File: config.mk
export PLATFORM = ihp-sg13g2
export DESIGN_NAME = exu_fpu_wb_ctl
export DESIGN_NICKNAME = d
export VERILOG_FILES = /design/src/rtl/exu_fpu_wb_ctl.sv
export SDC_FILE = /design/constraint.sdc
export NUM_CORES = 1
export LEC_CHECK = 0
export ABC_CLOCK_PERIOD_IN_PS = 1100
export BUFFER_PORTS_ARGS = -buffer_cell sg13g2_buf_2
export CAP_MARGIN = 20
export CORE_MARGIN = 35
export CORE_UTILIZATION = 47
export DETAILED_ROUTE_END_ITERATION = 8
export PLACE_DENSITY = 0.78
export SYNTH_ARGS = -nofsm -noshare
export SYNTH_HDL_FRONTEND = slang
export SYNTH_SLANG_ARGS = --single-unit
File: constraint.sdc
create_clock -name clk -period 1.1 [get_ports clk]
set_clock_uncertainty 0.05 [all_clocks]
set_input_delay 0.055 -clock clk [delete_from_list [all_inputs] [get_ports clk]]
set_output_delay 0.055 -clock clk [all_outputs]
set_load 0.005 [all_outputs]
File: src/rtl/exu_fpu_wb_ctl.sv
// -----------------------------------------------------------------------------
// exu_fpu_wb_ctl
//
// Writeback control for the FPU execute path.
//   * Buffers each finished FPU result ({rd, data, status}) in a small in-order
//     circular buffer and presents the head entry on the FP register-file write
//     port using a valid/ready handshake.
//   * Owns fcsr = {frm, fflags}. It accrues exception flags as results are
//     written back, serves CSR reads and writes, and drives frm back to the
//     issue side.
//
// Configuration macro: FPU_WB_BYPASS_EN
//   If this macro is defined, a result that finishes while the buffer is empty
//   goes straight to the write port in the same cycle. If the port is granted,
//   the result is never pushed into the buffer.
//   If it is undefined, every result goes through the buffer, and wb_* is
//   driven from registered state only.
//
// Parameters:
//   DEPTH - number of buffer entries (power of two, >= 2)
//   FLEN  - result data width
//   RD_W  - destination register address width
//
// Ports:
//   clk, rst           - clock; synchronous active-high reset
//   fpu_finish/result/status/rd - result coming from the FPU
//   flush_lower        - discard every buffered result
//   wb_valid/ready/addr/data    - FP register-file write port
//   buf_full           - buffer cannot accept a push (FPU issue stalls)
//   ovf_err            - sticky: a finish was dropped because the buffer was full
//   csr_wen/addr/wdata - CSR write strobe, address and data
//   csr_rdata          - CSR read data (combinational)
//   frm, fflags        - current fcsr fields
// -----------------------------------------------------------------------------
module exu_fpu_wb_ctl #(
    parameter int DEPTH = 2,
    parameter int FLEN  = 32,
    parameter int RD_W  = 5
) (
    input  logic            clk,
    input  logic            rst,
    input  logic            fpu_finish,
    input  logic [FLEN-1:0] fpu_result,
    input  logic [4:0]      fpu_status,
    input  logic [RD_W-1:0] fpu_rd,
    input  logic            flush_lower,
    input  logic            wb_ready,
    output logic            wb_valid,
    output logic [RD_W-1:0] wb_addr,
    output logic [FLEN-1:0] wb_data,
    output logic            buf_full,
    output logic            ovf_err,
    input  logic            csr_wen,
    input  logic [11:0]     csr_addr,
    input  logic [31:0]     csr_wdata,
    output logic [31:0]     csr_rdata,
    output logic [2:0]      frm,
    output logic [4:0]      fflags
);

    localparam int PTR_W = $clog2(DEPTH);
    localparam int CNT_W = $clog2(DEPTH + 1);

    localparam logic [11:0] CSR_FFLAGS = 12'h001;
    localparam logic [11:0] CSR_FRM    = 12'h002;
    localparam logic [11:0] CSR_FCSR   = 12'h003;

    typedef struct packed {
        logic [RD_W-1:0] rd;
        logic [FLEN-1:0] data;
        logic [4:0]      status;
    } entry_t;

    entry_t             mem_q [DEPTH];
    logic [PTR_W-1:0]   wr_ptr_q, wr_ptr_d;
    logic [PTR_W-1:0]   rd_ptr_q, rd_ptr_d;
    logic [CNT_W-1:0]   count_q, count_d;
    logic               ovf_q, ovf_d;
    logic [4:0]         fflags_q, fflags_d;
    logic [2:0]         frm_q, frm_d;

    entry_t             head;
    entry_t             push_entry;
    logic               buf_valid;
    logic               full;
    logic               pop_buf;
    logic               push;
    logic               drop;
    logic               byp_hit;
    logic               byp_take;
    logic [4:0]         accrue;
    logic               wr_fflags;
    logic               wr_frm;
    logic               wr_fcsr;

    // ------------------------------------------------------------------
    // Buffer control and handshake
    // ------------------------------------------------------------------
    always_comb begin
        // NOTE: give every always_comb output a default value first, so that no path can leave it unassigned and infer a latch.
        head       = mem_q[rd_ptr_q];
        push_entry = '{rd: fpu_rd, data: fpu_result, status: fpu_status};
        buf_valid  = (count_q != '0);
        full       = (count_q == CNT_W'(DEPTH));
        pop_buf    = buf_valid & wb_ready;

`ifdef FPU_WB_BYPASS_EN
        // Bypass is only possible when nothing older is waiting, so FIFO order holds.
        byp_hit  = fpu_finish & ~flush_lower & ~buf_valid;
        byp_take = byp_hit & wb_ready;
`else
        byp_hit  = 1'b0;
        byp_take = 1'b0;
`endif

        // When a pop happens in the same cycle, the slot it frees can take a push even if the buffer is full.
        push = fpu_finish & ~flush_lower & (~full | pop_buf) & ~byp_take;
        drop = fpu_finish & ~flush_lower & full & ~pop_buf;

        // Only results that actually reach the register file contribute flags.
        accrue = 5'b0;
        if (pop_buf) begin
            accrue = head.status;
        end else if (byp_take) begin
            accrue = fpu_status;
        end

        wr_ptr_d = wr_ptr_q;
        rd_ptr_d = rd_ptr_q;
        count_d  = count_q;
        if (flush_lower) begin
            wr_ptr_d = '0;
            rd_ptr_d = '0;
            count_d  = '0;
        end else begin
            if (push) begin
                wr_ptr_d = wr_ptr_q + PTR_W'(1);
            end
            if (pop_buf) begin
                rd_ptr_d = rd_ptr_q + PTR_W'(1);
            end
            case ({push, pop_buf})
                2'b10:   count_d = count_q + CNT_W'(1);
                2'b01:   count_d = count_q - CNT_W'(1);
                default: count_d = count_q;
            endcase
        end

        ovf_d = ovf_q | drop;
    end

    // ------------------------------------------------------------------
    // fcsr update
    // ------------------------------------------------------------------
    always_comb begin
        wr_fflags = csr_wen & (csr_addr == CSR_FFLAGS);
        wr_frm    = csr_wen & (csr_addr == CSR_FRM);
        wr_fcsr   = csr_wen & (csr_addr == CSR_FCSR);

        // OR the flags of the write that happens in this same cycle into the CSR write value, so no exception is lost.
        fflags_d = fflags_q;
        if (wr_fflags | wr_fcsr) begin
            fflags_d = csr_wdata[4:0];
        end
        fflags_d = fflags_d | accrue;

        frm_d = frm_q;
        if (wr_frm) begin
            frm_d = csr_wdata[2:0];
        end else if (wr_fcsr) begin
            frm_d = csr_wdata[7:5];
        end
    end

    always_ff @(posedge clk) begin
        // NOTE: sequential state uses non-blocking assignments, so every register samples the values from before the edge.
        if (rst) begin
            wr_ptr_q <= '0;
            rd_ptr_q <= '0;
            count_q  <= '0;
            ovf_q    <= 1'b0;
            fflags_q <= 5'b0;
            frm_q    <= 3'b0;
        end else begin
            wr_ptr_q <= wr_ptr_d;
            rd_ptr_q <= rd_ptr_d;
            count_q  <= count_d;
            ovf_q    <= ovf_d;
            fflags_q <= fflags_d;
            frm_q    <= frm_d;
        end
    end

    // NOTE: the entry storage is not reset. An entry is read only when count says it is valid, and the outputs are gated on that.
    always_ff @(posedge clk) begin
        if (push) begin
            mem_q[wr_ptr_q] <= push_entry;
        end
    end

    // ------------------------------------------------------------------
    // Outputs
    // ------------------------------------------------------------------
    always_comb begin
        wb_valid = buf_valid | byp_hit;
        wb_addr  = '0;
        wb_data  = '0;
        if (buf_valid) begin
            wb_addr = head.rd;
            wb_data = head.data;
        end else if (byp_hit) begin
            wb_addr = fpu_rd;
            wb_data = fpu_result;
        end

        unique case (csr_addr)
            CSR_FFLAGS: csr_rdata = {27'b0, fflags_q};
            CSR_FRM:    csr_rdata = {29'b0, frm_q};
            CSR_FCSR:   csr_rdata = {24'b0, frm_q, fflags_q};
            default:    csr_rdata = 32'b0;
        endcase
    end

    assign buf_full = full;
    assign ovf_err  = ovf_q;
    assign frm      = frm_q;
    assign fflags   = fflags_q;

endmodule
# Word-level counts from Yosys, hierarchy flattened
# Memory sizes are Yosys's and may differ from the RTL's. A register that Yosys moved wholly into a read port is not among the register bits.
# Index checks and enable logic that the tools add are counted.
[totals]
output_inout_bits = 80
input_bits = 92
ramBits = 84
elab_cells = 48
n_memories = 1
reg_bits = 13
[classes]
mux = 12
n_addsub = 4
n_bitwise = 15
eq_ne = 6
reduce_logical = 4
[memory_table]
columns = ["memory", "depth", "word_bits", "read_ports", "rd_ports_with_merged_regs", "wr", "line", "rtl"]
rows = [
  ["mem_q", 2, 42, 1, 1, 1, "74", "entry_t mem_q [DEPTH];"],
]
[ops]
columns = ["cell", "count"]
rows = [
  ["two-way mux 32 bit", 1],
  ["equality test 12 x 2 -> 1 bit, second input constant", 2],
  ["case mux 8 bit (3 select lines)", 1],
  ["two-way mux 5 bit", 3],
  ["equality test 12 x 1 -> 1 bit, second input constant", 1],
  ["bitwise AND 1 bit", 8],
  ["two-way mux 3 bit", 2],
  ["nonzero test 2 bit", 3],
  ["OR 5 bit", 1],
  ["equality test 2 bit, second input constant", 2],
  ["two-way mux 1 bit", 4],
  ["case mux 2 bit (2 select lines)", 1],
  ["inverter 1 bit", 3],
  ["OR 1 bit", 3],
  ["adder 1 bit, second input constant", 2],
  ["adder 2 x 1 -> 2 bit, second input constant", 1],
  ["equality test 2 x 1 -> 1 bit, second input constant", 1],
  ["OR reduction 2 bit", 1],
  ["subtractor 2 x 1 -> 2 bit, second input constant", 1],
]

# Depth between registers and ports, before layout
# Gate-level depths: netlist (run 1).
[logic_depth]
word_depth = 6
depth_mapped = 7
mapped_depth_nobuf = 5

# Worst setup path before layout (run 1)
# No wires, ideal clock.
[synth_path]
path_type = "register to register"
from = "register count_q[0]"
to = "memory mem_q[1][10] in the netlist's numbering"
setup_time_ns = 0.122
t_arrival_ns = 0.890
synth_period_minus_slack_ns = 1.061
n_path_buf = 2
path_stages_with_launch = 7
required_ns = 0.928
slack_ns = 0.039
path_cell_list = "dfrbpq_1 > nand2b_2 > o21ai_1 > or2_1 > buf_8 > buf_16 > mux2_1"
[synth_via]
elab_chain_cells = 6
elab_cells_between_ends = 8
cone_classes = "eq/ne: 1; mux: 2; bitwise: 4; reduce/logical: 1"
[synth_rtl]
columns = ["element", "line", "rtl"]
rows = [
  ["start: declaration", "77", "logic [CNT_W-1:0] count_q, count_d;"],
  ["start signal: assignment", "187", "count_q <= count_d;"],
  ["nonzero test 2 bit or equality test 2 bit (tied branches)", "103, 104", ""],
  ["bitwise AND 1 bit or inverter 1 bit (tied branches)", "105, 117", ""],
  ["OR 1 bit (*)", "117", "push = fpu_finish & ~flush_lower & (~full | pop_buf) & ~byp_take;"],
  ["bitwise AND 1 bit (*)", "117", ""],
  ["two-way mux 1 bit (*)", "196", "if (push) begin"],
  ["two-way mux 1 bit (implied by the code) (*)", "197", "mem_q[wr_ptr_q] <= push_entry;"],
  ["end: declaration", "74", ""],
]
# Every way passes the cells marked *; elsewhere a longest branch is shown, timed or not.

==> results.txt, run 1 <==
----------------------------------------------------
[Logic synthesis]
  Yosys cell types ... 31
  Synth top area cells ... sg13g2_dfrbpq_1, sg13g2_mux2_1, sg13g2_mux2_2
  Post-synthesis instance area ... 9110 sq um
  Primary flip-flop cell chosen by synthesis mapping ... sg13g2_dfrbpq_1
  Most frequent cell after synthesis ... sg13g2_dfrbpq_1
  Area share of the leading cell type in the synthesized netlist ... 52.7%
  Number of warning messages in the yosys log ... 1
  Mean area per synthesized cell ... 20.3 sq um
  Sequential area share after synthesis ... 52.7%
  Post-synth top cells ... sg13g2_dfrbpq_1, sg13g2_mux2_1, sg13g2_a21oi_1
  Synth Register Bits ... 98
  Gate Count Post-Synth ... 448
  Largest area contributor in the netlist ... sg13g2_dfrbpq_1

[Pwr]
  Max rail drop VDD ... 15.5 mV
  Leakage power ... 473 nW
  P per Cell Area ... 763 nW/um^2

[Clock tree]
  Clock tree from TritonCTS ... built
  Clock H-tree levels ... 4
  Skew-Pair Late Insertion Delay ... 0.31 ns
  Total number of clock tree sinks ... 98
  Clock root buffer master ... sg13g2_buf_8
  Clock transition at the register clock pins on the worst setup and hold paths after CTS ... 0.03 ns
  Num CTS Buffers ... 17
  Max Buffers Root-to-Sink ... 2

[STA]
  Final critical-path setup slack ... -0.0287 ns
  Maximum clock frequency ... 886 MHz
  Actual slew at the worst max-slew pin ... 0.285 ns
  Pins over their fanout limit ... 1
  Final setup fails ... 44
  Share of the clock period used by the worst path after layout ... 103%
  Max-slew violations ... 0
  Hold violation count in the final report ... 0
  Final critical delay including setup and external delays ... 1.13 ns
  Slew margin rel. ... 88.6%
  RSZ-0062 raised after global routing ... yes

[Placement]
  Detailed-placement wirelength estimate ... 16700 microns
  Instance area after placement ... 10900 sq um
  Pre-CTS setup slack ... -0.0312 ns
  Routability cong. ... 0.610
  Port bufs ... 123

[Finish]
  Post-route cell area ... 13600 sq um
  Register area ... 4810 sq um
  Antenna fix cells ... 0
  Share of layout cells above drive strength 1 ... 34.7%
  Fill cell instance count of the final layout ... 751
  Final core area utilization ... 72.1%
  Total area of multi-input combinational cells ... 3680 sq um
  Layout Nets ... 873
  Signed area change from the synthesized netlist to the final layout ... 49.4%

[Routing]
  Metal2 layer wirelength in the final routing ... 12900 microns
  Drc violations ... 0
  Detailed Route WL ... 22700 microns
  Total vias in the final route ... 4066
  Routed wire per std cell ... 28.6 microns
  Remaining antenna violation count ... 0
  Metal4 routed wirelength ... 729 microns
  Amount of wire on Metal3 after detailed routing ... 9040 microns
  Mean number of vias per cell ... 5.13
  DR pass1 iterations ... 4
  Number of design-rule violations left by the first detailed-router iteration ... 190

[Floorplan]
  Number of rows created at floorplan ... 36
  Core Box Area ... 18900 sq um
  Die Width ... 209 microns
  Floorplan die area ... 43800 sq um
  Initial Util ... 48.3%
  Number of well taps ... 0
  Top-level I/O count ... 172
  Chip height ... 209 microns

[Flow run]
  Maxcap violations ... 0

[Global routing]
  Number of antenna violations at the first check in global routing ... 0
  Pin count of the biggest net entering global routing ... 17
  Gr ovfl total ... 0
  Wire length of the first global-routing pass ... 32900 microns
  Vias in the first global route ... 4325
  All-layer global routing usage ... 6.68%

[Hold path]
  Class of the worst hold path ... input port to register

[Status]
  Violations in the final reports ... max-fanout violations, negative setup slack
  Result of the run ... finished with violations

[Worst setup path]
  Setup Crit Path Kind ... register to output port
  Critical Path Start Type ... register
  Arrival time worst endpoint ... 1.02 ns
  Critical Path Fanout Max ... 7
  Setup crit end kind ... output port
  WP data required ... 1.00 ns

----------------------------------------------------
-- cell usage in the layout (no fill, tap or decap), types with 3 or more instances in the layout --
cell / instances
sg13g2_a21oi_1: 11
sg13g2_a21oi_2: 35
sg13g2_a22oi_1: 3
sg13g2_and2_1: 5
sg13g2_and3_1: 4
sg13g2_buf_1: 24
sg13g2_buf_16: 28
sg13g2_buf_2: 136
sg13g2_buf_8: 20
sg13g2_dfrbpq_1: 95
sg13g2_dfrbpq_2: 3
sg13g2_dlygate4sd3_1: 57
sg13g2_inv_1: 26
sg13g2_mux2_1: 52
sg13g2_mux2_2: 42
sg13g2_nand2_1: 40
sg13g2_nand2b_1: 37
sg13g2_nand2b_2: 3
sg13g2_nand3_1: 7
sg13g2_nor2_1: 9
sg13g2_nor2b_1: 7
sg13g2_nor3_1: 6
sg13g2_o21ai_1: 5
sg13g2_tiehi: 98
sg13g2_tielo: 24
-- kinds of logic (layout without fill, tap and decap cells) --
family                 Yosys count  count (layout)  synth area share, %
multiplexers                    94              94                 19.6
AO/OA/AOI/OAI                   54              54                 5.44
buffers and inverters           67             292                 9.10
other                            2             122                0.159
XOR/XNOR                         3               3                0.478
AND/OR/NAND/NOR                130             130                 12.5
flip-flops                      98              98                 52.7
-- per-layer routing --
metal / vias to the layer above / GRT usage, % / share of wire (%)
Metal2: 1867 / 17.2 / 57
Metal4: 0 / 0.526 / 3.2
Metal5: - / 0 / 0
Metal1: 2120 / - / -
Metal3: 79 / 9.81 / 40
-- repair_timing --
| item | CTS | global route |
|---|---|---|
| hold buffers | 56 | 1 |
| endpoints found under the setup margin | 84 | 112 |
| endpoints found under the hold margin | 97 | 1 |
| pin swaps | 3 | 2 |
| resized for setup | 69 | 41 |
| setup buffers | 7 | 13 |
-- worst max-delay path, cell delays in order (launching register included) --
cell	delay, ns
sg13g2_dfrbpq_2	0.23
sg13g2_buf_8	0.10
sg13g2_buf_1	0.10
sg13g2_nand2_1	0.11
sg13g2_a21oi_2	0.09
sg13g2_buf_2	0.10
-- report_power, final --
group / internal [W] / switching, W
Clock: 0.00222 / 0.00110
Combinational: 0.000771 / 0.000434
Sequential: 0.00563 / 0.000227
Total: 0.00862 / 0.00176
-- area by class of cell --
cell class	instances	share of cell area [%]
flip-flops and latches	98	35.3
multi-input cells	281	27.1
repair buffers	248	24.5
tie cells	122	6.51
clock buffers	17	5.51
clock inverters	14	0.560
inverters	13	0.560
-- per-stage QoR --
step	total power (W)	cells	setup TNS (ns)	hold WS, ns
3_3_place_gp	0.00674	687	-0.0351	0.193
6_report	0.0104	793	-0.363	0.101
3_5_place_dp	0.00680	687	-0.359	0.198
5_1_grt	0.0107	793	-8.39	0.0713
4_1_cts	0.0103	779	-2.72	0.00993
2_1_floorplan	0.00650	568	0	0.0637
-- state kept, by name, indices dropped and copies added, names as in the netlist, named ones only --
name / flops
wr_ptr_q: 1
mem_q: 84
rd_ptr_q: 1
fflags: 5
count_q: 2
frm: 3
ovf_err: 1
-- final timing paths --
kind,from,to,slack (ns),cells past startpoint
worst max-delay path,register,wb_data[17],-0.03,5
worst min-delay path,csr_addr[9],frm[2],0.10,5
worst min register to register,mem_q[1][26],mem_q[1][26],0.26,1
worst max register to register,count_q[0],mem_q[1][29],-0.02,6
Note: power is estimated with default switching activity, not from simulation.
==> run 2: changes to the inputs <==
Settings changed: CORE_MARGIN 35 to 17, CORE_UTILIZATION 47 to 45, PLACE_DENSITY 0.78 to 0.75, RECOVER_POWER set to 25.
==> results.txt, run 2 (synthesis gave the netlist of run 1 again) <==
----------------------------------------------------
[STA]
  Setup tns final ... -2.86 ns
  Final critical delay including setup and external delays ... 1.16 ns
  Share of the clock period used by the worst path after layout ... 106%
  Actual slew at the worst max-slew pin ... 0.191 ns
  Final critical-path setup slack ... -0.0625 ns
  Slew margin rel. ... 92.4%
  Max-slew violations ... 0
  RSZ-0062 raised after global routing ... yes
  Hold_ws ... 0.0287 ns
  Pins over their fanout limit ... 1
  Final setup fails ... 115
  Hold violation count in the final report ... 0
  Maximum clock frequency ... 860 MHz

[Finish]
  Most frequent cells in the layout ... sg13g2_buf_2, sg13g2_tiehi, sg13g2_dfrbpq_1
  Post-route cell area ... 13900 sq um
  Layout Nets ... 880
  Share of layout cells above drive strength 1 ... 33.0%
  Flip-flop count of the largest register after layout ... 84
  Fill cell instance count of the final layout ... 860
  Register bank with the most flops ... mem_q
  Leading cell type in the layout, fill and taps excluded ... sg13g2_buf_2
  Signed area change from the synthesized netlist to the final layout ... 52.5%
  Antenna fix cells ... 0

[Routing]
  DR pass1 iterations ... 4
  Mean number of vias per cell ... 5.02
  Number of design-rule violations left by the first detailed-router iteration ... 142
  Detailed Route WL ... 19300 microns
  Remaining antenna violation count ... 0
  Total vias in the final route ... 4019
  Routed wire per std cell ... 24.1 microns
  Drc violations ... 0

[Clock tree]
  Total number of clock tree sinks ... 98
  Clock H-tree levels ... 4
  Clock root buffer master ... sg13g2_buf_8
  Clock transition at the register clock pins on the worst setup and hold paths after CTS ... 0.03 ns
  Clock tree from TritonCTS ... built
  Num CTS Buffers ... 17
  Max Buffers Root-to-Sink ... 2
  Skew-Pair Late Insertion Delay ... 0.29 ns

[Worst setup path]
  Setup Crit Path Kind ... register to register
  Arrival time worst endpoint ... 1.29 ns
  Critical Path Fanout Max ... 8
  Critical Path Start Type ... register
  Setup crit end kind ... register
  WP data required ... 1.22 ns

[Placement]
  Port bufs ... 123
  Instance area after placement ... 11000 sq um
  Routability cong. ... 0.523
  Detailed-placement wirelength estimate ... 13600 microns

[Hold path]
  Class of the worst hold path ... input port to register

[Floorplan]
  Core Box Area ... 19800 sq um
  Die Width ... 176 microns
  Initial Util ... 46.0%
  Floorplan die area ... 31100 sq um
  Number of well taps ... 0
  Chip height ... 176 microns
  Top-level I/O count ... 172
  Number of rows created at floorplan ... 37

[Global routing]
  Vias in the first global route ... 4239
  Wire length of the first global-routing pass ... 29300 microns
  Pin count of the biggest net entering global routing ... 17
  Number of antenna violations at the first check in global routing ... 0
  Gr ovfl total ... 0
  All-layer global routing usage ... 8.29%

[Status]
  Violations in the final reports ... max-fanout violations, negative setup slack
  Result of the run ... finished with violations

[Pwr]
  P per Cell Area ... 748 nW/um^2
  Power consumption ... 0.0104 W
  Max rail drop VDD ... 11.5 mV
  Leakage power ... 510 nW

[Flow run]
  Maxcap violations ... 0

----------------------------------------------------
-- run 2: worst max-delay path: stages (launching register included) --
cell and delay [ns]:
sg13g2_dfrbpq_2 0.20, sg13g2_nand2b_2 0.09, sg13g2_o21ai_1 0.09, sg13g2_buf_1 0.10
sg13g2_nor2_2 0.11, sg13g2_buf_8 0.13, sg13g2_buf_1 0.09, sg13g2_mux2_2 0.18
-- run 2: routing by layer --
| layer | wire [microns] | global-route usage (%) | vias to the layer above |
|---|---|---|---|
| Metal3 | 7650 | 12.0 | 76 |
| Metal5 | 0 | 0 | - |
| Metal1 | - | - | 2138 |
| Metal4 | 457 | 0 | 0 |
| Metal2 | 11200 | 22.3 | 1805 |
-- run 2: through the flow --
stage	std cells	utilization (%)	setup slack (ns)
final	800	70.1	-0.0625
after global routing	800	70.1	-0.124
after CTS	788	68.6	-0.0668
after detailed placement	688	55.5	-0.0131
after global placement	687	55.5	-0.00508
after floorplan	568	-	0.0386
-- run 2: final cells by class --
cell class / instances / area, sq um / share of cell area [%]
Tie cell: 122 / 885 / 6.37
Clock buffer: 17 / 749 / 5.39
Multi-Input combinational cell: 281 / 3670 / 26.4
Timing Repair Buffer: 255 / 3640 / 26.2
Sequential cell: 98 / 4810 / 34.6
Clock inverter: 14 / 76.2 / 0.549
Inverter: 13 / 70.8 / 0.509
-- run 2: path summary, 6_finish.rpt --
check	slack (ns)	endpoint	start	cells after the start
worst max-delay path	-0.06	mem_q[0][33]	count_q[0]	7
worst min-delay path	0.03	count_q[0]	wb_ready	4
worst max register to register	-0.06	mem_q[0][33]	count_q[0]	7
worst min register to register	0.24	ovf_err	ovf_err	2
-- run 2: timing repair --
item,in CTS,in global routing
hold buffers,58,0
endpoints found under the setup margin,89,122
pin swaps,15,3
gates resized for setup,84,24
endpoints found under the hold margin,97,0
setup buffers,11,13
-- run 2: report_power, final --
part / internal, W / switching, W
logic: 0.000791 / 0.000417
registers: 0.00563 / 0.000226
clock network: 0.00221 / 0.00111
total: 0.00864 / 0.00175
==> run 3: changes to the inputs <==
Settings changed: SETUP_SLACK_MARGIN set to 0.2.
==> results.txt, run 3 (synthesis gave the netlist of run 1 again) <==
----------------------------------------------------
[Worst setup path]
  Setup Crit Path Kind ... register to register
  Critical Path Fanout Max ... 8
  Critical Path Start Type ... register
  Arrival time worst endpoint ... 1.30 ns
  Setup crit end kind ... register
  WP data required ... 1.22 ns

[Finish]
  Share of layout cells above drive strength 1 ... 34.3%
  Leading cell type in the layout, fill and taps excluded ... sg13g2_buf_2
  Layout Nets ... 884
  Antenna fix cells ... 0
  Fill cell instance count of the final layout ... 857
  Register area ... 4810 sq um
  Flip-flop count of the largest register after layout ... 84
  Total area of multi-input combinational cells ... 3670 sq um
  Most frequent cells in the layout ... sg13g2_buf_2, sg13g2_tiehi, sg13g2_dfrbpq_1
  Signed area change from the synthesized netlist to the final layout ... 51.8%
  Register bank with the most flops ... mem_q

[Routing]
  Remaining antenna violation count ... 0
  Mean number of vias per cell ... 4.88
  DR pass1 iterations ... 4
  Routed wire per std cell ... 24.4 microns
  Total vias in the final route ... 3921
  Drc violations ... 0
  Detailed Route WL ... 19600 microns
  Number of design-rule violations left by the first detailed-router iteration ... 164

[Clock tree]
  Num CTS Buffers ... 17
  Clock root buffer master ... sg13g2_buf_8
  Skew-Pair Late Insertion Delay ... 0.30 ns
  Max Buffers Root-to-Sink ... 2
  Total number of clock tree sinks ... 98
  Clock tree from TritonCTS ... built
  Clock H-tree levels ... 4
  Clock transition at the register clock pins on the worst setup and hold paths after CTS ... 0.03 ns

[Global routing]
  Number of antenna violations at the first check in global routing ... 0
  Metal2 demand-to-capacity share in global routing ... 21.8%
  Pin count of the biggest net entering global routing ... 17
  Vias in the first global route ... 4224
  All-layer global routing usage ... 8.21%
  Wire length of the first global-routing pass ... 29100 microns
  Gr ovfl total ... 0
  Metal4 usage in global routing ... 0%
  Metal3 demand-to-capacity share in global routing ... 12.1%
  Most used routing layer ... Metal2

[Floorplan]
  Core Box Area ... 19800 sq um
  Number of rows created at floorplan ... 37
  Number of well taps ... 0
  Chip height ... 176 microns
  Initial Util ... 46.0%
  Top-level I/O count ... 172
  Floorplan die area ... 31100 sq um
  Die Width ... 176 microns

[Pwr]
  Clk network pwr share ... 32.0%
  Power consumption ... 0.0104 W
  Max rail drop VDD ... 11.2 mV
  Int Power ... 0.00864 W
  Comb power frac ... 11.7%
  Net switching power ... 0.00175 W
  Leakage power ... 514 nW
  Sequential Power Share ... 56.4%
  Sw frac ... 16.8%
  P per Cell Area ... 752 nW/um^2

[STA]
  Final setup fails ... 105
  Final critical delay including setup and external delays ... 1.18 ns
  Hold violation count in the final report ... 0
  RSZ-0062 raised after global routing ... yes
  Pins over their fanout limit ... 1
  Maximum clock frequency ... 847 MHz
  Slew margin rel. ... 91.7%
  Actual slew at the worst max-slew pin ... 0.207 ns
  Final critical-path setup slack ... -0.0810 ns
  Max-slew violations ... 0
  Share of the clock period used by the worst path after layout ... 107%

[Flow run]
  Maxcap violations ... 0

[Placement]
  Detailed-placement wirelength estimate ... 13800 microns
  Pre-CTS setup slack ... -0.0511 ns
  Port bufs ... 123
  Routability cong. ... 0.525

[Hold path]
  Class of the worst hold path ... input port to register

[Status]
  Violations in the final reports ... max-fanout violations, negative setup slack
  Result of the run ... finished with violations

----------------------------------------------------
-- run 3: cell count changes in the layout (fill, tap and decap cells not counted), moves of 5 or more --
cell / change
sg13g2_buf_1: +6
sg13g2_buf_16: -5
sg13g2_dlygate4sd3_1: -6
sg13g2_buf_8: +8
-- run 3: stage by stage --
step | cell area [sq um] | hold WS [ns] | setup TNS [ns] | std cells | utilization (%)
floorplan | 9980 | 0.0637 | 0 | 568 | -
global placement | 10900 | 0.202 | -0.204 | 684 | 55.3
detailed placement | 10900 | 0.208 | -0.700 | 684 | 55.3
CTS | 13300 | -0.0233 | -2.27 | 784 | 67.1
global route | 13800 | 0.0114 | -10.95 | 804 | 69.8
finish | 13800 | 0.00453 | -3.84 | 804 | 69.8
-- run 3: per-layer routing --
layer   vias up  wire length [microns]
Metal1     2143                      -
Metal2     1739                  11500
Metal3       39                   7950
Metal4        0                    187
Metal5        -                      0
-- run 3: final timing paths --
path / startpoint / end / slack, ns / cells past startpoint
min: flush_lower / ovf_err / 0.005 / 5
max: count_q[0] / mem_q[1][18] / -0.08 / 6
min reg2reg: ovf_err / ovf_err / 0.23 / 2
max reg2reg: count_q[0] / mem_q[1][18] / -0.08 / 6
-- run 3: layout make-up --
class | instances | share of cell area, %
multi-input cells | 281 | 26.5
clock inverters | 14 | 0.551
inverters | 13 | 0.538
clock buffers | 17 | 5.42
repair buffers | 259 | 25.8
tie cells | 122 | 6.41
flip-flops and latches | 98 | 34.8
-- run 3: timing repair --
| action | 4_1_cts | 5_1_grt |
|---|---|---|
| setup buffers | 16 | 21 |
| endpoints found under the setup margin | 135 | 139 |
| pin swaps | 12 | 12 |
| resized for setup | 73 | 49 |
| hold endpoints to repair | 98 | 0 |
| hold buffers | 53 | 0 |
-- run 3: power by group through the flow --
stage	combinational (W)	sequential [W]	clock (W)
after floorplan	0.000686	0.00581	0
after global placement	0.000872	0.00587	0
after detailed placement	0.000903	0.00590	0
after CTS	0.00111	0.00586	0.00338
after global routing	0.00131	0.00591	0.00352
final	0.00121	0.00586	0.00332
-- run 3: critical path, cell delays in order (launching register included) --
cell and delay (ns):
sg13g2_dfrbpq_2 0.19, sg13g2_nand2b_2 0.11, sg13g2_o21ai_1 0.17, sg13g2_or2_1 0.16
sg13g2_buf_8 0.12, sg13g2_buf_16 0.08, sg13g2_mux2_1 0.16
